[src/rtl/bp_pkg.sv]
// Shared definitions for the gshare branch predictor: FSM states, default
// parameter values and the saturating-counter update rule.
package bp_pkg;

  typedef enum logic {
    BP_INIT = 1'b0,
    BP_RUN  = 1'b1
  } bp_state_e;

  localparam int unsigned BP_HIST_W   = 7;
  localparam int unsigned BP_IDX_W    = 7;
  localparam int unsigned BP_CTR_W    = 2;
  localparam int unsigned BP_CTR_INIT = 1;
  localparam int unsigned BP_PC_W     = 32;
  localparam int unsigned BP_PC_LSB   = 0;

  // Counter carried in 32 bits so one function serves every CTR_W up to 32;
  // callers cast the result back to their own width.
  function automatic logic [31:0] sat_ctr_next(input logic [31:0] ctr,
                                               input logic        taken,
                                               input int unsigned width);
    logic [31:0] max_v;
    max_v = (width >= 32) ? '1 : ((32'd1 << width) - 32'd1);
    if (taken) begin
      return (ctr >= max_v) ? max_v : ctr + 32'd1;
    end else begin
      return (ctr == '0) ? '0 : ctr - 32'd1;
    end
  endfunction

endpackage

[src/rtl/sat_ctr_table.sv]
// Pattern history table of saturating counters: one combinational read port
// for fetch, one write port shared by the init sweep and commit training.
module sat_ctr_table
  import bp_pkg::*;
#(
  parameter int unsigned IDX_W    = BP_IDX_W,
  parameter int unsigned CTR_W    = BP_CTR_W,
  parameter int unsigned CTR_INIT = BP_CTR_INIT
) (
  input  logic             clk_i,
  input  logic             sweep_i,
  input  logic [IDX_W-1:0] sweep_idx_i,
  input  logic [IDX_W-1:0] rd_idx_i,
  output logic [CTR_W-1:0] rd_ctr_o,
  input  logic             upd_en_i,
  input  logic [IDX_W-1:0] upd_idx_i,
  input  logic             upd_taken_i
);

  localparam int unsigned DEPTH = 2 ** IDX_W;

  logic [CTR_W-1:0] pht_q [DEPTH];

  logic             wr_en;
  logic [IDX_W-1:0] wr_idx;
  logic [CTR_W-1:0] wr_data;

  // The sweep owns the write port outright; training is never merged with it.
  always_comb begin
    wr_en   = sweep_i | upd_en_i;
    wr_idx  = upd_idx_i;
    wr_data = CTR_W'(sat_ctr_next(32'(pht_q[upd_idx_i]), upd_taken_i, CTR_W));
    if (sweep_i) begin
      wr_idx  = sweep_idx_i;
      wr_data = CTR_W'(CTR_INIT);
    end
  end

  always_ff @(posedge clk_i) begin
    if (wr_en) begin
      pht_q[wr_idx] <= wr_data;
    end
  end

  assign rd_ctr_o = pht_q[rd_idx_i];

endmodule

[src/rtl/gshare_predictor.sv]
// Gshare conditional-branch predictor: global history XOR PC indexes a table
// of saturating counters; history is repaired from execute, trained at commit.
module gshare_predictor
  import bp_pkg::*;
#(
  parameter int unsigned HIST_W   = BP_HIST_W,
  parameter int unsigned IDX_W    = BP_IDX_W,
  parameter int unsigned CTR_W    = BP_CTR_W,
  parameter int unsigned CTR_INIT = BP_CTR_INIT,
  parameter int unsigned PC_W     = BP_PC_W,
  parameter int unsigned PC_LSB   = BP_PC_LSB
) (
  input  logic              clk_i,
  input  logic              rst,
  output logic              ready_o,
  input  logic              f_valid_i,
  input  logic [PC_W-1:0]   f_pc_i,
  output logic              f_predict_o,
  output logic [HIST_W-1:0] f_history_o,
  input  logic              ex_repair_valid_i,
  input  logic [HIST_W-1:0] ex_repair_history_i,
  input  logic              ex_repair_taken_i,
  input  logic              tr_valid_i,
  input  logic [PC_W-1:0]   tr_pc_i,
  input  logic [HIST_W-1:0] tr_history_i,
  input  logic              tr_taken_i
);

  if (HIST_W > IDX_W) begin : g_bad_hist_w
    $error("gshare_predictor: HIST_W must not exceed IDX_W");
  end
  if (CTR_W < 1 || CTR_W > 32) begin : g_bad_ctr_w
    $error("gshare_predictor: CTR_W must be in 1..32");
  end
  if (PC_LSB + IDX_W > PC_W) begin : g_bad_pc_lsb
    $error("gshare_predictor: PC_LSB + IDX_W exceeds PC_W");
  end

  localparam logic [IDX_W-1:0] LAST_IDX = '1;

  bp_state_e         state_q, state_d;
  logic [IDX_W-1:0]  init_ptr_q, init_ptr_d;
  logic [HIST_W-1:0] ghr_q, ghr_d;

  logic              sweep;
  logic              tr_en;
  logic [IDX_W-1:0]  f_idx;
  logic [IDX_W-1:0]  tr_idx;
  logic [CTR_W-1:0]  f_ctr;
  logic [HIST_W-1:0] rep_shift;
  logic [HIST_W-1:0] spec_shift;
  logic              unused_ok;

  assign f_idx  = f_pc_i[PC_LSB +: IDX_W] ^ IDX_W'(ghr_q);
  assign tr_idx = tr_pc_i[PC_LSB +: IDX_W] ^ IDX_W'(tr_history_i);

  // A one-bit history has nothing to shift; the new bit is the whole GHR.
  if (HIST_W == 1) begin : g_hist_one
    assign rep_shift  = ex_repair_taken_i;
    assign spec_shift = f_predict_o;
  end else begin : g_hist_multi
    assign rep_shift  = {ex_repair_history_i[HIST_W-2:0], ex_repair_taken_i};
    assign spec_shift = {ghr_q[HIST_W-2:0], f_predict_o};
  end

  sat_ctr_table #(
    .IDX_W   (IDX_W),
    .CTR_W   (CTR_W),
    .CTR_INIT(CTR_INIT)
  ) u_pht (
    .clk_i      (clk_i),
    .sweep_i    (sweep),
    .sweep_idx_i(init_ptr_q),
    .rd_idx_i   (f_idx),
    .rd_ctr_o   (f_ctr),
    .upd_en_i   (tr_en),
    .upd_idx_i  (tr_idx),
    .upd_taken_i(tr_taken_i)
  );

  always_comb begin
    state_d    = state_q;
    init_ptr_d = init_ptr_q;
    ghr_d      = ghr_q;
    sweep      = 1'b0;
    tr_en      = 1'b0;
    case (state_q)
      BP_INIT: begin
        sweep      = 1'b1;
        init_ptr_d = init_ptr_q + IDX_W'(1);
        ghr_d      = '0;
        if (init_ptr_q == LAST_IDX) begin
          state_d = BP_RUN;
        end
      end
      BP_RUN: begin
        tr_en = tr_valid_i;
        // A repair flushes fetch, so the speculative shift of that cycle is lost.
        if (ex_repair_valid_i) begin
          ghr_d = rep_shift;
        end else if (f_valid_i) begin
          ghr_d = spec_shift;
        end
      end
      default: begin
        state_d = BP_INIT;
      end
    endcase
  end

  always_ff @(posedge clk_i) begin
    if (rst) begin
      state_q    <= BP_INIT;
      init_ptr_q <= '0;
      ghr_q      <= '0;
    end else begin
      state_q    <= state_d;
      init_ptr_q <= init_ptr_d;
      ghr_q      <= ghr_d;
    end
  end

  assign ready_o     = (state_q == BP_RUN);
  assign f_predict_o = ready_o & f_ctr[CTR_W-1];
  assign f_history_o = ghr_q;

  // Only a slice of each PC and the counter MSB are meaningful here.
  assign unused_ok = ^{f_pc_i, tr_pc_i, ex_repair_history_i, f_ctr};

endmodule

[config.mk]
export PLATFORM = asap7
export DESIGN_NAME = gshare_predictor
export DESIGN_NICKNAME = d
export VERILOG_FILES = /design/src/rtl/bp_pkg.sv /design/src/rtl/sat_ctr_table.sv /design/src/rtl/gshare_predictor.sv
export SDC_FILE = /design/constraint.sdc
export NUM_CORES = 1
export LEC_CHECK = 0
export ABC_AREA = 1
export BUFFER_PORTS_ARGS = -buffer_cell BUFx4_ASAP7_75t_R
export CAP_MARGIN = 20
export CORE_UTILIZATION = 60
export CORNER = TC
export CTS_CLUSTER_SIZE = 25
export DETAILED_ROUTE_END_ITERATION = 6
export HOLD_SLACK_MARGIN = 5.0
export PLACE_DENSITY = 0.76
export SYNTH_ARGS = -nofsm -noshare
export SYNTH_HDL_FRONTEND = slang
export SYNTH_SLANG_ARGS = --single-unit
[constraint.sdc]
# times in ps, capacitances in fF
create_clock -name clk_i -period 755 [get_ports clk_i]
set_clock_uncertainty 5 [all_clocks]
set_input_delay 113.25 -clock clk_i [delete_from_list [all_inputs] [get_ports clk_i]]
set_output_delay 113.25 -clock clk_i [all_outputs]
set_load 1 [all_outputs]
==> results of run 1 <==
## logic make-up (layout without fill, tap and decap cells)
kind of cell | count (synthesis) | in the layout | share of synthesized area
AND/OR/NAND/NOR | 883 | 883 | 0.298
XOR/XNOR | 17 | 17 | 0.0103
flip-flops | 271 | 271 | 0.298
AO/OA/AOI/OAI | 676 | 676 | 0.292
buffers and inverters | 452 | 460 | 0.103
## through the flow
step	hold WS [ps]	std cells	setup slack, ps	cell area [sq um]	total power [mW]
after detailed placement	55.0	2403	127	265	0.653
after CTS	26.4	2461	90.4	274	1.01
after global routing	23.7	2461	65.5	274	1.03
final	30.1	2461	82.1	274	1.01
after floorplan	51.6	2299	278	266	0.626
after global placement	53.3	2403	136	265	0.651
## power groups by stage
stage                     registers, mW  clock network (mW)  logic, mW
final                             0.445               0.367      0.195
after CTS                         0.446               0.367      0.194
after global routing              0.445               0.382      0.203
after floorplan                   0.459                   0      0.167
after detailed placement          0.459                   0      0.194
after global placement            0.459                   0      0.192
## layout make-up
type,count,area [sq um],area share
clock buffers,58,8.56,0.0313
repair buffers,67,7.64,0.0279
multi-input cells,1576,159,0.582
well taps,154,4.49,0.0164
flip-flops and latches,271,79.0,0.289
inverters,335,14.7,0.0536
## layer usage
metal / vias to the layer above / GRT usage / share of wire
M7: - / 0 / 0
M2: 9943 / 0.306 / 0.37
M1: 7195 / - / -
M3: 973 / 0.276 / 0.51
M5: 0 / 0.0251 / 0.024
M4: 141 / 0.0222 / 0.096
M6: 0 / 0 / 0
## placed cells by master (no fill, tap or decap)
| cell type | netlist | final |
|---|---|---|
| AO21x1 | 51 | 51 |
| NAND2x1 | 187 | 187 |
| AOI211x1 | 11 | 11 |
| BUFx10 | 0 | 9 |
| AND3x1 | 20 | 20 |
| OAI21x1 | 156 | 156 |
| BUFx3 | 19 | 9 |
| NOR2x1 | 472 | 472 |
| OA211x2 | 2 | 2 |
| BUFx6f | 21 | 12 |
| INVx1 | 334 | 334 |
| BUFx4 | 2 | 47 |
| AND2x2 | 154 | 154 |
| OR2x2 | 1 | 1 |
| BUFx8 | 0 | 32 |
| BUFx4f | 6 | 6 |
| INVx2 | 1 | 1 |
| NAND3x1 | 25 | 25 |
| AOI21x1 | 418 | 418 |
| NOR2x2 | 1 | 1 |
| XOR2x2 | 9 | 9 |
| XNOR2x2 | 8 | 8 |
| OR3x1 | 23 | 23 |
| DFFHQNx1 | 271 | 271 |
| BUFx2 | 59 | 10 |
| OA21x2 | 38 | 38 |
## worst paths after layout
check                                           to  slack, ps           start
worst max-delay path                   f_predict_o         82  f_history_o[0]
worst min-delay path                f_history_o[0]         30             rst
worst max register to register  u_pht.pht_q[24][0]        233         ready_o
worst min register to register       init_ptr_q[6]         54   init_ptr_q[6]
## sequential cells by signal (all words and copies together) (netlist names)
register	count
ready_o	1
f_history_o	7
u_pht.pht_q	256
init_ptr_q	7
==> results.ini, run 1 <==
[run_status]
outcome=finished clean

[cts]
h-tree-depth=2
postCtsSetupBuffers=0
numCtsBuffers=35
cts.clk_slew.worst_paths_ps=15
clockBufferDepth=3
root_buffer=BUFx4
cts_tree=built
cts_resized=0
cts.sinks=271
clk_latency_ps=98
holdBufCountCts=0

[sta]
max_slew_margin=0.260
grt_setup_unrepaired=no
setup_viol=0
finalHoldViolations=0
worst_slew_pin_slew_ps=237
max_freq_ghz=1.49
setup_tns_ps=0
fin_crit_ps=673
drv_slew=0
finalCritPeriodShare=0.891

[floorplan]
die-area_sq_um=531
io_pins=94
die_h_microns=23.0
rows=77
coreArea_sq_um=437
die_w_microns=23.0
start_util=0.608

[detailed_routing]
routed_wl_microns=5670
drt-initial-drc-count=244
m2_length_microns=2110
drtAntennaViolNets=0
route.detailed.drc=0
via_per_inst=7.42
routedWlPerCell_microns=2.30
m4WireLength_microns=547
dr.pass1.iters=4
vias=18300
dr_wl_m3_microns=2870

[setup_path]
path_depth=11
cp.buffers_inverters=2
crit_slowest_cell=XOR2x2
cp_cell_sequence=XOR2x2 > BUFx6f > NOR2x1 > OR3x1 > NAND2x1 > AOI21x1 > OAI21x1 > AOI21x1 > OAI21x1 > AOI21x1 > BUFx4
cp_max_fo=40
path_class=flop to primary output
startpoint_type=flop
path_common_cell=AOI21x1
crit_arrival_ps=555
crit_path_end_kind=primary output
max_stage_delay_ps=93
worst-r2r-cell-count=9
crit_required_ps=637
path_delay_family=XOR/XNOR gates

[power]
p_seq_frac=0.442
p_sw_mw=0.294
p_int_mw=0.713
combPwrFrac=0.193
peakVddDrop_mv=1.83
leakagePower_nw=238
powerDensity_mw_per_mm2=3680
power.share.clock=0.364
swShare=0.292

[synthesis]
yosysTopAreaCellShare=0.298
ys_warn_count=1
async_reset_ff_frac=0
syn_inst=2299
synth_area_leaders=DFFHQNx1 (30%), AOI21x1 (18%), NOR2x1 (16%)
synthTopCellsByCount=NOR2x1 (472), AOI21x1 (418), INVx1 (334), DFFHQNx1 (271), NAND2x1 (187)
synthDistinctLibCells=25
synth_top_area_cell=DFFHQNx1
synth.cell_area_sq_um=266
yosys_most_used_dff=DFFHQNx1
ys_ff_latch=271
ys_seq_area_frac=0.298
synth.avg_cell_area_sq_um=0.116
synth_nets=2384
yosysMostFrequentCell=NOR2x1

[finish]
utilization=0.627
finish.net_count=2371
fillers=2425
drive_above_1_share=0.147
antennaDiodeCount=0
syn2layout_area_growth_pct=3.06

[hold_path]
hp-class=input pin to flop
holdPathStages=2

[flow_run]
cap_violations=0

[placement]
portBuffers=42
place_hpwl_microns=3570
gp_congestion=0.568

[global_route]
grt_start_max_net_pins=91
grt_pass1_vias=16800
grt_usage=0.130
grt_first_pass_wirelength_microns=8790
overflow=0

No activity file was read; power rests on OpenSTA's default activity.
==> inputs of run 2 (changes only) <==
ABC_AREA = not set   (was 1)
==> run 2 against run 1 <==
Net effect:
- power is 7.7% higher
- wire length rose by 18%
- die area increased by 0.51%
- cell area decreased by 0.58%
- via count grew 14%
- critical path depth down 1
- highest routed layer is now M6
==> results.ini, run 2 <==
[finish]
stdcell_area_sq_um=272
register_area_sq_um=79.1
most-common-layout-cells=NAND2x1 (458), OA21x2 (390), DFFHQNx1 (270)
finish.net_count=2319
largest_reg_flops=256
drive_above_1_share=0.442
multiInputGateArea_sq_um=167
stdcell_count=2412
antennaDiodeCount=0
fillers=2406
syn2layout_area_growth_pct=1.89
regMostFlops=u_pht.pht_q
final_common_cell=NAND2x1

[cts]
cts.sinks=271
root_buffer=BUFx4
holdBufCountCts=0
numCtsBuffers=36
cts_resized=0
clockBufferDepth=3
h-tree-depth=2
clk_latency_ps=101
postCtsSetupBuffers=0
cts.clk_slew.worst_paths_ps=15
cts_tree=built

[sta]
setup_tns_ps=0
worst_slew_pin_slew_ps=258
finalCritPeriodShare=0.886
finalHoldViolations=0
max_freq_ghz=1.49
fin_crit_ps=669
drv_slew=0
max_slew_margin=0.194
setup_viol=0
grt_setup_unrepaired=no

[global_route]
overflow=0
grt_start_max_net_pins=132
grt_usage=0.147
grt_pass1_vias=18600
grt_first_pass_wirelength_microns=10000

[placement]
place_hpwl_microns=3890
placedCellCount=2350
place_area_sq_um=263
gp_congestion=0.587
portBuffers=42

[floorplan]
die_h_microns=23.1
die_w_microns=23.1
rows=77
start_util=0.610
die-area_sq_um=533
io_pins=94
coreArea_sq_um=438

[synthesis]
synth.cell_area_sq_um=267
syn_inst=2320
synth_nets=2405
synthDistinctLibCells=30
ys_ff_latch=271
yosysTopAreaCellShare=0.296
async_reset_ff_frac=0
yosysMostFrequentCell=NAND2x1
synth.avg_cell_area_sq_um=0.115
synthTopCellsByCount=NAND2x1 (458), OA21x2 (390), DFFHQNx1 (271), AO21x1 (261), BUFx2 (153)
ys_warn_count=1
ys_seq_area_frac=0.296
synth_top_area_cell=DFFHQNx1
yosys_most_used_dff=DFFHQNx1
synth_area_leaders=DFFHQNx1 (30%), NAND2x1 (15%), OA21x2 (15%)

[setup_path]
startpoint_type=flop
crit_slowest_cell=DFFHQNx1
crit_path_end_kind=primary output
path_common_cell=OA211x2
path_delay_family=compound AO/OA/AOI/OAI gates
cp.buffers_inverters=2
cp_cell_sequence=XNOR2x2 > BUFx10 > NAND2x1 > OA211x2 > OR3x1 > OA211x2 > NOR2x1 > AO221x1 > NOR3x1 > BUFx4
crit_arrival_ps=551
max_stage_delay_ps=71
path_class=flop to primary output
cp_max_fo=45
crit_required_ps=637

[flow_run]
cap_violations=0

[power]
p_sw_mw=0.336
power.share.clock=0.340
combPwrFrac=0.238
p_seq_frac=0.421
peakVddDrop_mv=2.12
p_int_mw=0.749
leakagePower_nw=287
swShare=0.309
powerDensity_mw_per_mm2=3990

[detailed_routing]
dr.pass1.iters=4
routed_wl_microns=6670
m2_length_microns=2390
dr_wl_m3_microns=3200
routedWlPerCell_microns=2.76
m4WireLength_microns=957
route.detailed.drc=0
via_per_inst=8.60
drtAntennaViolNets=0
drt-initial-drc-count=588
vias=20700

[hold_path]
hp-class=input pin to flop

[run_status]
outcome=finished clean

## run 2: stage by stage
| stage | util | power [mW] | hold slack, ps | worst slack (ps) |
|---|---|---|---|---|
| after floorplan | - | 0.707 | 58.6 | 264 |
| after global placement | 0.602 | 0.723 | 59.8 | 107 |
| after detailed placement | 0.602 | 0.724 | 59.8 | 108 |
| after CTS | 0.621 | 1.08 | 25.7 | 94.7 |
| after global routing | 0.621 | 1.11 | 22.7 | 71.0 |
| final | 0.621 | 1.08 | 27.9 | 86.0 |
## run 2: final timing paths
kind	endpoint	cells after the start	slack (ps)	from
hold / removal	ready_o	2	28	rst
setup reg to reg	u_pht.pht_q[49][1]	8	267	ready_o
setup / recovery	f_predict_o	10	86	f_history_o[0]
hold reg to reg	u_pht.pht_q[21][0]	2	60	u_pht.pht_q[21][0]
## run 2: cells by family (layout without fill, tap and decap cells)
family	count (synthesis)	count (layout)	share of synthesized area
flip-flops	271	271	0.296
AND/OR/NAND/NOR	884	884	0.292
XOR/XNOR	28	28	0.0168
buffers and inverters	302	240	0.0773
adder cells (fa/ha/maj)	1	1	0.000491
AO/OA/AOI/OAI	834	834	0.317
## run 2: metal layers
layer	vias to the layer above	part of all wire	global-route usage
M7	-	0	0
M2	11300	0.36	0.350
M5	8	0.016	0.0194
M3	1544	0.48	0.297
M1	7731	-	-
M4	125	0.14	0.0480
M6	0	0.0015	0
## run 2: layout make-up
cell class | instances | area share
well taps | 154 | 0.0165
repair buffers | 73 | 0.0291
flip-flops and latches | 271 | 0.291
multi-input cells | 1747 | 0.615
clock buffers | 62 | 0.0317
inverters | 105 | 0.0170
## run 2: worst reg2reg max path, delay by kind of cell (launching register included)
| family | cells | stage delay (ps) |
|---|---|---|
| simple gates | 2 | 146 |
| flops | 1 | 126 |
| compound gates | 4 | 108 |
| buf+inv | 2 | 90 |
## run 2: power groups by stage
stage	registers (mW)	clock network (mW)	logic (mW)
2_1_floorplan	0.469	0	0.239
5_1_grt	0.457	0.382	0.265
4_1_cts	0.457	0.367	0.254
3_5_place_dp	0.470	0	0.254
3_3_place_gp	0.470	0	0.253
6_report	0.457	0.369	0.259
==> inputs of run 3 (changes only) <==
CORE_UTILIZATION = 33   (was 60)
PLACE_DENSITY = 0.46   (was 0.76)
==> run 3 against run 2 <==
Net effect:
- the flow now finishes with violations (slew limit)
- cell area is 1.6% higher
- via count down 0.12%
- flip-flop and latch count is the same
- core utilization is 28 points lower
- first-iteration DRC count is 26% lower
- critical path depth down 1
- global-route usage shrank 4.6 points
- fmax decreased by 5.8%
- clock power grew 8.7%
- sequential power hardly changed
- combinational power is 4% higher
==> results.ini, run 3 (synthesized netlist as in run 2, its figures left out) <==
[detailed_routing]
dr.pass1.iters=4
route.detailed.drc=0
drtAntennaViolNets=0
routed_wl_microns=8010
drt-initial-drc-count=437
vias=20700
routedWlPerCell_microns=3.20
via_per_inst=8.28

[power]
leakagePower_nw=291
combPwrFrac=0.240
swShare=0.314
p_int_mw=0.774
powerDensity_mw_per_mm2=4080
p_seq_frac=0.405
p_sw_mw=0.354
peakVddDrop_mv=1.74
power.share.clock=0.356

[setup_path]
crit_arrival_ps=592
crit_path_end_kind=primary output
r2r-start=ready_o
path_delay_family=compound AO/OA/AOI/OAI gates
cp_cell_sequence=XNOR2x2 > BUFx10 > OA211x2 > OR3x1 > OA211x2 > NOR2x1 > AO221x1 > NOR3x1 > BUFx4
worst-r2r-cell-count=8
path_class=flop to primary output
crit_slowest_cell=DFFHQNx1
reg2reg_to=u_pht.pht_q[64][1]
startpoint_type=flop
cp_max_fo=49
crit_required_ps=637
max_stage_delay_ps=79
reg2reg_slack_ps=205
cp.buffers_inverters=2
path_common_cell=OA211x2
cp-startpoint=f_history_o[0]

[global_route]
grt_start_max_net_pins=116
grt_first_pass_wirelength_microns=11500
grt_usage=0.101
grt_pass1_vias=18300
overflow=0

[sta]
drv_slew=19
fin_hold_ws_ps=43.7
finalHoldViolations=0
max_slew_margin=-0.0166
setup_tns_ps=0
finalCritPeriodShare=0.940
max_freq_ghz=1.41
grt_setup_unrepaired=no
worst_slew_pin_slew_ps=325
fin_crit_ps=710
setup_viol=0

[hold_path]
hp-class=input pin to flop
whs_endpoint=ready_o
hp-start=rst
holdPathStages=2

[cts]
cts.sinks=271
postCtsSetupBuffers=0
h-tree-depth=1
holdBufCountCts=0
cts_tree=built
numCtsBuffers=19
cts.clk_slew.worst_paths_ps=16
root_buffer=BUFx8
clk_latency_ps=92
clockBufferDepth=3
cts_resized=0

[floorplan]
io_pins=94
rows=105
coreArea_sq_um=805
die_h_microns=30.4
die-area_sq_um=927
die_w_microns=30.4
start_util=0.332

[finish]
most-common-layout-cells=NAND2x1 (458), OA21x2 (390), DFFHQNx1 (270)
finish.net_count=2311
largest_reg_flops=256
syn2layout_area_growth_pct=3.48
regMostFlops=u_pht.pht_q
final_common_cell=NAND2x1
drive_above_1_share=0.437
stdcell_area_sq_um=276
antennaDiodeCount=0

[flow_run]
cap_violations=0

[placement]
gp_congestion=0.568
place_area_sq_um=268
place_hpwl_microns=4750
portBuffers=42

[run_status]
outcome=finished, violations left
violations=slew limit

-- run 3: power by group through the flow --
stage               Clock, mW  Sequential [mW]  Combinational (mW)
finish                  0.401            0.456               0.270
global route            0.419            0.456               0.282
CTS                     0.407            0.457               0.271
detailed placement          0            0.470               0.270
global placement            0            0.470               0.270
floorplan                   0            0.469               0.239
-- run 3: layer usage --
metal / wire length, microns / vias up / part of all wire / GRT usage
M1: - / 7703 / - / -
M2: 3350 / 11800 / 0.42 / 0.245
M3: 3940 / 1071 / 0.49 / 0.211
M4: 585 / 92 / 0.073 / 0.0167
M5: 138 / 0 / 0.017 / 0.0138
M6: 0 / 0 / 0 / 0
M7: 0 / - / 0 / 0
-- run 3: cell type report --
cell class                 count  area [sq um]
clock inverter                 5         0.452
timing repair buffer          82          9.13
tap                          263          7.67
inverter                     105          4.64
sequential                   271          79.1
fill                        3973           529
multi-input combinational   1747           167
clock buffer                  28          8.02
-- run 3: worst reg2reg max path: stages, from the launching register on --
cell and delay [ps]:
DFFHQNx3 116, BUFx10 92, AOI22x1 44, INVx1 21, AND3x1 101, BUFx3 69, NAND2x1 32, OA21x2 31
OA21x2 22
-- run 3: how the worst max path moves through the flow --
stage	cells after the start	slack, ps	to
floorplan	9	264	f_predict_o
global placement	13	98	u_pht.pht_q[117][1]
detailed placement	13	98	u_pht.pht_q[102][1]
CTS	9	83	f_predict_o
global route	9	34	f_predict_o
finish	9	45	f_predict_o
-- run 3: through the flow --
stage | power (mW) | setup slack (ps) | util | std cells
2_1_floorplan | 0.707 | 264 | - | 2320
3_3_place_gp | 0.740 | 97.8 | 0.333 | 2468
3_5_place_dp | 0.741 | 98.5 | 0.333 | 2468
4_1_cts | 1.13 | 82.8 | 0.343 | 2501
5_1_grt | 1.16 | 34.5 | 0.343 | 2501
6_report | 1.13 | 45.1 | 0.343 | 2501
